### src/rtl/mem_access_pkg.sv
// Shared MEM-stage definitions: widths, access-size codes, FSM states, watchdog limit.
// Pure declarations; no latency or flow-control of its own.
package mem_access_pkg;

    localparam int WORD_W = 32;
    localparam int REG_W  = 32;
    localparam int BE_W   = WORD_W / 8;

    typedef enum logic [1:0] {
        SZ_BYTE = 2'b00,
        SZ_HALF = 2'b01,
        SZ_WORD = 2'b10
    } mem_size_e;

    typedef enum logic [1:0] {
        ST_IDLE   = 2'b00,
        ST_ACCESS = 2'b01,
        ST_DONE   = 2'b10
    } mem_state_e;

    localparam logic [7:0] WDOG_LIMIT = 8'd255;

    typedef struct packed {
        logic              we;
        logic [WORD_W-1:0] addr;
        logic [WORD_W-1:0] wdata;
        logic [BE_W-1:0]   be;
    } dmem_req_t;

    // Size codes other than byte/half are checked as full words.
    function automatic logic is_misaligned(input logic [1:0] size, input logic [1:0] addr_lo);
        logic mis;
        case (size)
            SZ_BYTE: mis = 1'b0;
            SZ_HALF: mis = addr_lo[0];
            default: mis = (addr_lo != 2'b00);
        endcase
        return mis;
    endfunction

endpackage

### src/rtl/mem_lane_align.sv
// Load-lane select and zero/sign extension; sub-word sizes only with MEM_SUBWORD_EN.
// Latency: purely combinational; backpressure: none.
module mem_lane_align
    import mem_access_pkg::*;
(
    input  logic [WORD_W-1:0] rdata,
    input  logic [1:0]        addr_lo,
    input  logic [1:0]        size,
    input  logic              sign_ext,
    output logic [REG_W-1:0]  load_data
);

`ifdef MEM_SUBWORD_EN
    logic [7:0]  byte_lane;
    logic [15:0] half_lane;

    always_comb begin
        byte_lane = rdata[{addr_lo, 3'b000} +: 8];
        half_lane = rdata[{addr_lo[1], 4'b0000} +: 16];
        load_data = rdata;
        case (size)
            SZ_BYTE: load_data = {{24{sign_ext & byte_lane[7]}}, byte_lane};
            SZ_HALF: load_data = {{16{sign_ext & half_lane[15]}}, half_lane};
            default: load_data = rdata;
        endcase
    end
`else
    // Word-only build: lane select and extension collapse to a pass-through.
    logic unused_cfg;
    assign unused_cfg = ^{addr_lo, size, sign_ext};
    assign load_data  = rdata;
`endif

endmodule

### src/rtl/mem_access.sv
// MEM-stage data-memory access FSM (IDLE/ACCESS/DONE) with watchdog; MEM_SUBWORD_EN enables byte/half.
// Latency: >=1 ACCESS cycle then one DONE cycle; stalls the pipeline until dmemReady or watchdog expiry.
module mem_access
    import mem_access_pkg::*;
(
    input  logic              clk,
    input  logic              rst,
    input  logic [WORD_W-1:0] memALUOut,
    input  logic [WORD_W-1:0] memWriteData,
    input  logic              memMemRead,
    input  logic              memMemWrite,
    input  logic [1:0]        memSize,
    input  logic              memSignExt,
    output logic              dmemReq,
    output logic              dmemWe,
    output logic [WORD_W-1:0] dmemAddr,
    output logic [WORD_W-1:0] dmemWData,
    output logic [BE_W-1:0]   dmemByteEn,
    input  logic              dmemReady,
    input  logic [WORD_W-1:0] dmemRData,
    output logic [REG_W-1:0]  memMemOut,
    output logic              memStall,
    output logic              memAlignErr,
    output logic              memBusErr
);

    mem_state_e        state_q, state_d;
    logic [7:0]        wdog_q, wdog_d;
    logic [REG_W-1:0]  mem_out_q, mem_out_d;
    logic              align_err_q, align_err_d;
    logic              bus_err_q, bus_err_d;

    logic [1:0]        eff_size;
    logic              mem_op;
    logic              misaligned;
    logic [REG_W-1:0]  load_data;
    dmem_req_t         bus;

`ifdef MEM_SUBWORD_EN
    assign eff_size = memSize;
`else
    assign eff_size = SZ_WORD;
`endif

    assign mem_op     = memMemRead | memMemWrite;
    assign misaligned = is_misaligned(eff_size, memALUOut[1:0]);

    mem_lane_align u_lane_align (
        .rdata     (dmemRData),
        .addr_lo   (memALUOut[1:0]),
        .size      (memSize),
        .sign_ext  (memSignExt),
        .load_data (load_data)
    );

    // Request fields come straight from the frozen MEM-stage register, so they
    // stay stable for as long as the stall holds the pipeline.
    always_comb begin
        bus.we    = memMemWrite;
        bus.addr  = {memALUOut[WORD_W-1:2], 2'b00};
        bus.wdata = memWriteData;
        bus.be    = '1;
        case (eff_size)
            SZ_BYTE: begin
                bus.be    = 4'b0001 << memALUOut[1:0];
                bus.wdata = {4{memWriteData[7:0]}};
            end
            SZ_HALF: begin
                bus.be    = 4'b0011 << memALUOut[1:0];
                bus.wdata = {2{memWriteData[15:0]}};
            end
            default: ;
        endcase
    end

    always_comb begin
        state_d     = state_q;
        wdog_d      = wdog_q;
        mem_out_d   = mem_out_q;
        align_err_d = 1'b0;
        bus_err_d   = 1'b0;
        memStall    = 1'b0;
        dmemReq     = 1'b0;

        case (state_q)
            ST_IDLE: begin
                if (mem_op) begin
                    if (misaligned) begin
                        align_err_d = 1'b1;
                    end else begin
                        state_d  = ST_ACCESS;
                        wdog_d   = '0;
                        memStall = 1'b1;
                    end
                end
            end
            ST_ACCESS: begin
                memStall = 1'b1;
                dmemReq  = 1'b1;
                if (dmemReady) begin
                    if (!memMemWrite) begin
                        mem_out_d = load_data;
                    end
                    state_d = ST_DONE;
                end else begin
                    wdog_d = wdog_q + 8'd1;
                    if (wdog_d == WDOG_LIMIT) begin
                        bus_err_d = 1'b1;
                        mem_out_d = '0;
                        state_d   = ST_DONE;
                    end
                end
            end
            // One free cycle lets the pipeline advance past this instruction.
            ST_DONE: state_d = ST_IDLE;
            default: state_d = ST_IDLE;
        endcase

        if (rst) begin
            memStall = 1'b0;
            dmemReq  = 1'b0;
        end
    end

    always_ff @(posedge clk) begin
        if (rst) begin
            state_q     <= ST_IDLE;
            wdog_q      <= '0;
            mem_out_q   <= '0;
            align_err_q <= 1'b0;
            bus_err_q   <= 1'b0;
        end else begin
            state_q     <= state_d;
            wdog_q      <= wdog_d;
            mem_out_q   <= mem_out_d;
            align_err_q <= align_err_d;
            bus_err_q   <= bus_err_d;
        end
    end

    assign dmemWe      = dmemReq & bus.we;
    assign dmemAddr    = dmemReq ? bus.addr  : '0;
    assign dmemWData   = dmemReq ? bus.wdata : '0;
    assign dmemByteEn  = dmemReq ? bus.be    : '0;
    assign memMemOut   = mem_out_q;
    assign memAlignErr = align_err_q;
    assign memBusErr   = bus_err_q;

endmodule
### config.mk
export PLATFORM = ihp-sg13g2
export DESIGN_NAME = mem_access
export DESIGN_NICKNAME = d
export VERILOG_FILES = /design/src/rtl/mem_access_pkg.sv /design/src/rtl/mem_lane_align.sv /design/src/rtl/mem_access.sv
export SDC_FILE = /design/constraint.sdc
export NUM_CORES = 1
export LEC_CHECK = 0
export ABC_AREA = 1
export BUFFER_PORTS_ARGS = -buffer_cell sg13g2_buf_2
export CORE_MARGIN = 24
export CORE_UTILIZATION = 40
export DETAILED_ROUTE_END_ITERATION = 12
export PLACE_DENSITY = 0.76
export SETUP_SLACK_MARGIN = 0.5
export SLEW_MARGIN = 20
export SYNTH_ARGS = -nofsm -noshare
export SYNTH_HDL_FRONTEND = slang
export SYNTH_SLANG_ARGS = --single-unit
export TNS_END_PERCENT = 50
### constraint.sdc
create_clock -name clk -period 1.4 [get_ports clk]
set_input_delay 0.28 -clock clk [delete_from_list [all_inputs] [get_ports clk]]
set_output_delay 0.28 -clock clk [all_outputs]
set_load 0.005 [all_outputs]
==> results.toml, run 1 <==
[floorplanning]
nWellTaps = 0
ioPinCount = 209
fp.coreArea_mm2 = 0.0115
die_area_mm2 = 0.0245
rows = 28
fp.dieW_um = 157
die_h_um = 157
start_util_pct = 41.1

[sta]
drv_fanout = 0
rsz0062_at_grt = "yes"
clock.fmax_ghz = 0.702
skew_ns = 0.00414
maxSlewHeadroom_pct = 91.2
hold_violations = 0
finalMaxSlewViolations = 0
setup_tns_ns = -0.0239
setup_slack_ns = -0.0239
setup_violations = 1
post-route-period-util_pct = 102
period_minus_slack_ns = 1.42
worst-slew-pin-transition_ns = 0.220

[power_and_ir_drop]
p_clk_share_pct = 21.1
power.density_mw_per_mm2 = 338
p_seq_share_pct = 64.4
switchingPower_uw = 459
peakVddDrop_mv = 5.17
internal-power_uw = 2220
p_comb_share_pct = 14.5
leakagePower_uw = 0.292
p_sw_share_pct = 17.1

[drt]
drt_iter0_markers = 182
via_count = 2851
via_per_inst = 4.91
drc = 0
firstDrtPassIters = 4
routedWlPerCell_um = 28.7
drtAntennaViolNets = 0
wl_um = 16700

[synthesis]
synth.most_common_cell = "nor2b_1"
synth_xor_area_share_pct = 0.308
yosys.area_share.simple_pct = 34.6
synthTopCellsByArea = "dfrbpq_1 46%, nor2b_1 13%, a21oi_2 9.2%"
ys_top_cells_by_count = "67 x nor2b_1, 44 x dfrbpq_1, 36 x nand2_2, 34 x nand3_1, 30 x a21oi_2"
synth-main-ff-cell = "dfrbpq_1"
synth_mux_area_share_pct = 0
yosysSeqAreaShare_pct = 45.7
syn_area_mm2 = 0.00471
synth_area_leader_cell = "dfrbpq_1"
syn_avg_cell_area_um2 = 15.9
synthDistinctLibCells = 24
synth_compound_area_share_pct = 11.2
yosysWarnings = 1
ys_ff_latch = 44
synth_cells = 296
synth_comb_area_leader = "simple AND/OR/NAND/NOR gates"
synth.top_cell.area_share_pct = 45.7

[global_routing]
grt.total_usage_pct = 8.72
antenna_found_initial = 0
grt_overflow = 0
grt_pass1_vias = 3055
grt_pass1_wl_um = 22600
grt_max_degree = 9
grt_use_metal4_pct = 0.395
grt_busiest_layer = "Metal2"
grt_use_metal2_pct = 18.4
gr-usage-metal3_pct = 16.3

[final_layout]
syn2layout_area_growth_pct = 68.2
nets = 680
diodes = 0
fill_cells = 547
layout-drive-gt1-share_pct = 65.9
fin_util_pct = 69.0

[placement]
dpl.hpwl_um = 13400
port-buffer-count = 203
gp_congestion = 0.670

[clocking]
cts_buffers = 9
tritoncts = "built"
cts.sinks = 44
cts_htree_levels = 3
clk_latency_ns = 0.23
root_buffer = "buf_4"
clkTransAtPathRegs_ns = 0.05
clockBufferDepth = 2

[setup_path]
critPathLaunchType = "flip-flop"
critPathRequiredTime_ns = 1.12
critical_path.max_fanout = 7
cp.arrival_ns = 1.14
crit_start = "state_q[0]"
worstReg2RegStart = "wdog_q[0]"
endpoint_kind = "output port"
criticalPathCategory = "flip-flop to output port"
reg2reg_setup_slack_ns = 0.12

[job]
maxCapViolations = 0

[outcome]
violations = "setup timing"
status = "finished with violations"

[min_path]
hp-start = "dmemReady"
hold_path.class = "input pin to flip-flop"
[per-layer routing]
| metal | wire length, µm | vias to the layer above | share of wire, % |
|---|---|---|---|
| Metal2 | 7240 | 1268 | 43 |
| Metal4 | 473 | 2 | 2.8 |
| Metal1 | - | 1509 | - |
| Metal3 | 8970 | 72 | 54 |
| Metal5 | 1 | - | 0.0060 |
[layout make-up]
type	count	area, µm²	share of cell area [%]
multi-input cells	216	2460	31.0
clock buffers	12	152	1.92
clock inverters	4	21.8	0.275
tie cells	46	334	4.21
inverters	7	45.4	0.572
repair buffers	252	2760	34.8
flip-flops and latches	44	2160	27.3
[power groups by stage]
stage                     Combinational [µW]  Clock (µW)  Sequential, µW
after floorplan                          187           0            1750
after global placement                   313           0            1750
after detailed placement                 316           0            1750
after CTS                                349         580            1720
after global routing                     416         631            1720
final                                    389         565            1720
[worst max-delay path: stages, from the launching register on]
cell and delay, ns:
dfrbpq_2 0.19, nor2b_2 0.11, inv_2 0.04, nor2_2 0.10, inv_4 0.08, buf_16 0.10
buf_8 0.08, nor2b_1 0.10, buf_2 0.11
[cells by family (layout without fill, tap and decap cells)]
logic type	count (synthesis)	count (layout)
buffers and inverters	34	275
other	2	46
DFF	44	44
and+or+nand+nor	175	175
AOI/OAI and AO/OA	40	40
xor gates and xnor gates	1	1
[registers in the layout (all words and copies together), names as in the netlist]
name,cells
state_q,2
memBusErr,1
wdog_q,8
memAlignErr,1
memMemOut,32
[worst paths after layout]
path,endpoint,cells past startpoint
worst max-delay path,dmemAddr[7],8
worst min-delay path,memBusErr,2
worst max register to register,memMemOut[22],11
worst min register to register,memMemOut[9],2
[per-stage QoR]
step | power, µW | worst slack [ns] | hold WS, ns | cells | instance area [µm²]
after global placement | 2060 | 0.125 | 0.289 | 553 | 7010
after detailed placement | 2060 | 0.0891 | 0.289 | 553 | 7010
after floorplan | 1930 | 0.357 | 0.278 | 340 | 5430
final | 2680 | -0.0239 | 0.231 | 581 | 7930
after CTS | 2650 | 0.0538 | 0.210 | 578 | 7540
after global routing | 2770 | -0.120 | 0.213 | 581 | 7930
[cells in the final DEF, fill, tap and decap left out, types with 8 or more instances in the layout]
cell type | Yosys | routed
buf_4 | 2 | 11
dfrbpq_1 | 44 | 41
buf_1 | 13 | 30
buf_2 | 0 | 200
nor2b_2 | 0 | 57
inv_1 | 6 | 9
nor2b_1 | 67 | 10
a21oi_2 | 30 | 34
nand2_2 | 36 | 40
tiehi | 1 | 44
nor2_2 | 3 | 9
buf_16 | 0 | 8
nand3_1 | 34 | 34
buf_8 | 4 | 15
[repair_timing]
item | CTS | global route
pin swaps | 1 | 13
hold endpoints to repair | 0 | 0
gates resized for setup | 37 | 46
hold buffers | 0 | 0
setup buffers | 9 | 3
endpoints found under the setup margin | 109 | 112
Power figures use the tool's default switching activity.
==> inputs of run 2 (changes only) <==
--- a/config.mk
+++ b/config.mk
@@ -7,11 +7,12 @@
 export LEC_CHECK = 0
 export ABC_AREA = 1
 export BUFFER_PORTS_ARGS = -buffer_cell sg13g2_buf_2
-export CORE_MARGIN = 24
+export CORE_MARGIN = 25
 export CORE_UTILIZATION = 40
 export DETAILED_ROUTE_END_ITERATION = 12
 export PLACE_DENSITY = 0.76
 export SETUP_SLACK_MARGIN = 0.5
+export SKIP_LAST_GASP = 1
 export SLEW_MARGIN = 20
 export SYNTH_ARGS = -nofsm -noshare
 export SYNTH_HDL_FRONTEND = slang
==> run 2 against run 1 <==
Net effect:
- the run now ends clean
- setup slack better by 0.090 ns
- clock skew up 0.0010 ns
- non-clock buffer count up 9
- register-to-register slack about the same
- sequential share of layout area up 0.53 points
- utilization down 0.96 points
- cell count up 1.5%
- global-route usage down 0.23 points
- cell area down 1.8%
- fmax up 6.7%
- combinational power down 5%
==> results.toml, run 2 (same netlist as run 1, synthesis figures left out) <==
[clocking]
ctsHoldBuffers = 0
clkTransAtPathRegs_ns = 0.05
root_buffer = "buf_4"
clockBufferDepth = 2
cts.sinks = 44
cts_buffers = 9
cts_htree_levels = 3
clk_latency_ns = 0.23
tritoncts = "built"

[setup_path]
crit_start = "state_q[0]"
crit_buf_inv = 5
critPathCapture = "dmemAddr[3]"
cpPeakStageDelay_ns = 0.19
path_cells = "nor2b_2 -> inv_2 -> nor2_2 -> inv_4 -> buf_8 -> buf_8 -> nor2b_1 -> buf_2"
reg2reg_setup_slack_ns = 0.11
crit_top_cell = "buf_8"
rr_worst_depth = 12
critPathLaunchType = "flip-flop"
r2r_end = "memMemOut[0]"
endpoint_kind = "output port"
crit_slowest_cell = "dfrbpq_1"
worstReg2RegStart = "wdog_q[0]"
critical_path.max_fanout = 6
cp.depth = 8
crit_family = "buffers and inverters"
criticalPathCategory = "flip-flop to output port"
cp.arrival_ns = 1.05
critPathRequiredTime_ns = 1.12

[power_and_ir_drop]
switchingPower_uw = 444
leakagePower_uw = 0.290
peakVddDrop_mv = 6.89
internal-power_uw = 2210
p_sw_share_pct = 16.7
p_comb_share_pct = 14.0
p_clk_share_pct = 21.0
p_seq_share_pct = 65.0
power.density_mw_per_mm2 = 341

[drt]
wl_metal2_um = 6850
wl_metal3_um = 9230
dr_wl_metal4_um = 475
via_per_inst = 4.85
drt_iter0_markers = 125
drc = 0
firstDrtPassIters = 5
routedWlPerCell_um = 28.1
via_count = 2864
drtAntennaViolNets = 0
wl_um = 16600
top_layer = "Metal5"

[floorplanning]
fp.coreArea_mm2 = 0.0114
ioPinCount = 209
die_h_um = 159
rows = 28
die_area_mm2 = 0.0251
nWellTaps = 0
start_util_pct = 41.2
fp.dieW_um = 159

[sta]
clock.fmax_ghz = 0.750
whs_ns = 0.242
drv_fanout = 0
worst-slew-pin-transition_ns = 0.258
maxSlewHeadroom_pct = 89.7
post-route-period-util_pct = 95.3
period_minus_slack_ns = 1.33
finalMaxSlewViolations = 0
rsz0062_at_grt = "yes"
setup_tns_ns = 0
setup_violations = 0
hold_violations = 0
skew_ns = 0.00514

[global_routing]
grt_overflow = 0
grt_pass1_vias = 3017
grt_pass1_wl_um = 23000
antenna_found_initial = 0
grt_max_degree = 9
grt.total_usage_pct = 8.49

[placement]
gp_congestion = 0.659
dpl.hpwl_um = 13800
port-buffer-count = 203
placed_area_mm2 = 0.00698

[final_layout]
design_area_mm2 = 0.00778
fin_util_pct = 68.1
syn2layout_area_growth_pct = 65.1
diodes = 0
layout-drive-gt1-share_pct = 63.6
largest_reg_flops = 32
nets = 689
final_common_cell = "buf_2"
most-common-layout-cells = "211 x buf_2, 58 x nor2b_2, 44 x tiehi, 40 x dfrbpq_1, 36 x nand2_2"

[min_path]
hold_path.class = "input pin to flip-flop"
whs_path_depth = 3

[job]
maxCapViolations = 0

[outcome]
status = "complete, no violations"
[run 2: power groups by stage]
stage                     Sequential, µW  Clock [µW]  Combinational, µW
final                               1720         558                371
after global routing                1720         625                400
after CTS                           1720         578                342
after detailed placement            1750           0                316
after global placement              1750           0                310
after floorplan                     1750           0                187
[run 2: worst min path at each step]
stage                        startpoint  slack, ns       endpoint
after CTS                 dmemRData[10]       0.23  memMemOut[10]
final                     dmemRData[10]       0.24  memMemOut[10]
after global placement    memMemOut[15]       0.29  memMemOut[15]
after global routing      dmemRData[17]       0.21  memMemOut[17]
after detailed placement  memMemOut[27]       0.29  memMemOut[27]
after floorplan               wdog_q[7]       0.28      wdog_q[7]
[run 2: timing repair]
item | in CTS | in global routing
setup buffers | 9 | 16
pin swaps | 1 | 7
resized for setup | 29 | 37
setup endpoints to repair | 112 | 112
[run 2: tightest hold or removal path, stage by stage]
cell and delay [ns]:
buf_2 0.06, nand3_1 0.05, a21oi_2 0.05
[run 2: final cells by class]
type                    count  area [µm²]
tie cells                  46         334
multi-input cells         216        2400
fillers                   568        3650
flip-flops and latches     44        2160
repair buffers            261        2670
inverters                   7        45.4
clock buffers              12         152
clock inverters             4        21.8
[run 2: per-layer routing]
layer   global-route usage [%]  vias to the layer above
Metal5                       0                        -
Metal1                       -                     1527
Metal2                    17.1                     1267
Metal3                    16.8                       68
Metal4                       0                        2
[run 2: through the flow]
stage / total power, µW / std cells / worst slack, ns
finish: 2650 / 590 / 0.0660
global route: 2750 / 590 / -0.0298
CTS: 2640 / 574 / 0.0658
detailed placement: 2060 / 549 / 0.0999
global placement: 2060 / 549 / 0.139
floorplan: 1930 / 340 / 0.357
==> inputs of run 3 (changes only) <==
--- a/config.mk
+++ b/config.mk
@@ -11,7 +11,7 @@
 export CORE_UTILIZATION = 40
 export DETAILED_ROUTE_END_ITERATION = 12
 export PLACE_DENSITY = 0.76
-export SETUP_SLACK_MARGIN = 0.5
+export SETUP_SLACK_MARGIN = 0.3
 export SKIP_LAST_GASP = 1
 export SLEW_MARGIN = 20
 export SYNTH_ARGS = -nofsm -noshare
==> run 3 against run 2 <==
Net effect:
- utilization grew 2.4 points
- sequential share of layout area shrank 0.94 points
- global-route usage shrank 0.085 points
- worst hold slack lost 0.017 ns
- critical path depth is the same
- fmax shrank 2.7%
- register-to-register slack lost 0.04 ns
- clock skew shrank 0.00081 ns
- setup slack lost 0.037 ns
- cell count grew 1.5%
- clock power shrank 5.4%
- combinational power grew 4%
- critical endpoint is now dmemWData[1]
- largest power group unchanged
- highest routed layer is now Metal4
==> results.toml, run 3 (same netlist as run 1, synthesis figures left out) <==
[sta]
setup_violations = 0
whs_ns = 0.225
maxSlewHeadroom_pct = 90.0
worst-slew-pin-transition_ns = 0.250
skew_ns = 0.00434
drv_fanout = 0
post-route-period-util_pct = 97.9
finalMaxSlewViolations = 0
rsz0062_at_grt = "yes"
clock.fmax_ghz = 0.729
hold_violations = 0
period_minus_slack_ns = 1.37

[floorplanning]
die_area_mm2 = 0.0251
fp.dieW_um = 159
fp.coreArea_mm2 = 0.0114
nWellTaps = 0
rows = 28
start_util_pct = 41.2
die_h_um = 159
ioPinCount = 209

[final_layout]
fin_util_pct = 70.5
largest_reg_flops = 32
final_common_cell = "buf_2"
fin_cells = 599
most-common-layout-cells = "203 x buf_2, 44 x tiehi, 41 x buf_1, 39 x dfrbpq_1, 37 x nand2_2"
diodes = 0
layout-drive-gt1-share_pct = 59.9
design_area_mm2 = 0.00806
syn2layout_area_growth_pct = 71.0
nets = 701

[global_routing]
grt_use_metal2_pct = 16.8
grt_pass1_wl_um = 22700
gr-usage-metal3_pct = 16.7
grt_busiest_layer = "Metal2"
grt_use_metal4_pct = 0
grt.total_usage_pct = 8.41
grt_pass1_vias = 3060
grt_overflow = 0
antenna_found_initial = 0
grt_max_degree = 9

[drt]
via_per_inst = 4.80
drc = 0
drtAntennaViolNets = 0
wl_um = 17300
routedWlPerCell_um = 28.8
drt_iter0_markers = 124
via_count = 2878
firstDrtPassIters = 4

[clocking]
clockBufferDepth = 2
tritoncts = "built"
cts_buffers = 9
clk_latency_ns = 0.23
clkTransAtPathRegs_ns = 0.04
root_buffer = "buf_4"
cts.sinks = 44
ctsHoldBuffers = 0
cts_htree_levels = 3

[setup_path]
critical_path.max_fanout = 7
critPathRequiredTime_ns = 1.12
worstReg2RegStart = "wdog_q[1]"
crit_top_cell = "buf_2"
critPathLaunchType = "flip-flop"
path_cells = "nor2b_2 -> inv_2 -> nor2_2 -> inv_4 -> buf_8 -> buf_2 -> nor2b_1 -> buf_2"
crit_buf_inv = 5
crit_family = "buffers and inverters"
cp.arrival_ns = 1.09
endpoint_kind = "output port"
r2r_end = "memMemOut[17]"
criticalPathCategory = "flip-flop to output port"
crit_slowest_cell = "dfrbpq_2"
reg2reg_setup_slack_ns = 0.07
rr_worst_depth = 12
cpPeakStageDelay_ns = 0.19

[placement]
port-buffer-count = 203
dpl.hpwl_um = 13800
placed_area_mm2 = 0.00687
gp_congestion = 0.665
place_inst = 552

[min_path]
whs_path_depth = 2
holdPathEnd = "memBusErr"
hold_path.class = "input pin to flip-flop"
hp-start = "dmemReady"

[outcome]
status = "complete, no violations"

[power_and_ir_drop]
p_comb_share_pct = 14.7
peakVddDrop_mv = 4.43
p_sw_share_pct = 16.7
power.density_mw_per_mm2 = 327
p_clk_share_pct = 20.0
internal-power_uw = 2200
leakagePower_uw = 0.284
switchingPower_uw = 442
p_seq_share_pct = 65.3

[job]
maxCapViolations = 0
[run 3: cell count changes in the layout (fill, tap and decap cells not counted), sizes merged]
cell	delta
buf	+9
[run 3: how the worst max path moves through the flow]
stage | from | end | slack [ns] | cells past startpoint
after floorplan | rst | dmemWData[10] | 0.31 | 6
after global placement | wdog_q[0] | memMemOut[27] | 0.11 | 11
after global routing | state_q[0] | dmemWData[1] | -0.08 | 8
after detailed placement | wdog_q[0] | memMemOut[29] | 0.05 | 11
final | state_q[0] | dmemWData[1] | 0.03 | 8
after CTS | state_q[0] | dmemAddr[5] | 0.08 | 8
[run 3: final cells by class]
type / count / area, µm²
fillers: 532 / 3370
clock buffers: 9 / 131
multi-input cells: 216 / 2320
inverters: 7 / 45.4
repair buffers: 273 / 3040
clock inverters: 4 / 21.8
tie cells: 46 / 334
flip-flops and latches: 44 / 2160
[run 3: per-stage QoR]
stage | TNS, ns | setup slack, ns | total power, µW
final | 0 | 0.0291 | 2640
after global routing | -0.520 | -0.0796 | 2730
after CTS | 0 | 0.0838 | 2580
after detailed placement | 0 | 0.0541 | 2040
after global placement | 0 | 0.109 | 2030
after floorplan | 0 | 0.311 | 1890
[run 3: power by group through the flow]
stage,Combinational (µW),Sequential [µW],Clock [µW]
after floorplan,140,1750,0
after global placement,290,1750,0
after detailed placement,293,1750,0
after CTS,317,1720,541
after global routing,414,1720,592
final,387,1720,528
[run 3: worst register-to-register path: stages, from the launching register on]
cell and delay [ns]:
dfrbpq_2 0.20, nand2_2 0.06, nor2_2 0.10, buf_2 0.11, nand4_1 0.12, nand2_2 0.06
nand2_2 0.08, nand2_2 0.05, nand2_2 0.13, buf_8 0.14, buf_16 0.08, nand2_2 0.03
a21oi_2 0.05
[run 3: what timing repair did]
item	4_1_cts	5_1_grt
setup buffers	16	18
endpoints found under the setup margin	103	107
pin swaps	2	10
gates resized for setup	33	75
[run 3: metal layers]
layer	vias up	routed length (µm)
Metal2	1261	7420
Metal5	-	0
Metal4	0	407
Metal1	1548	-
Metal3	69	9430
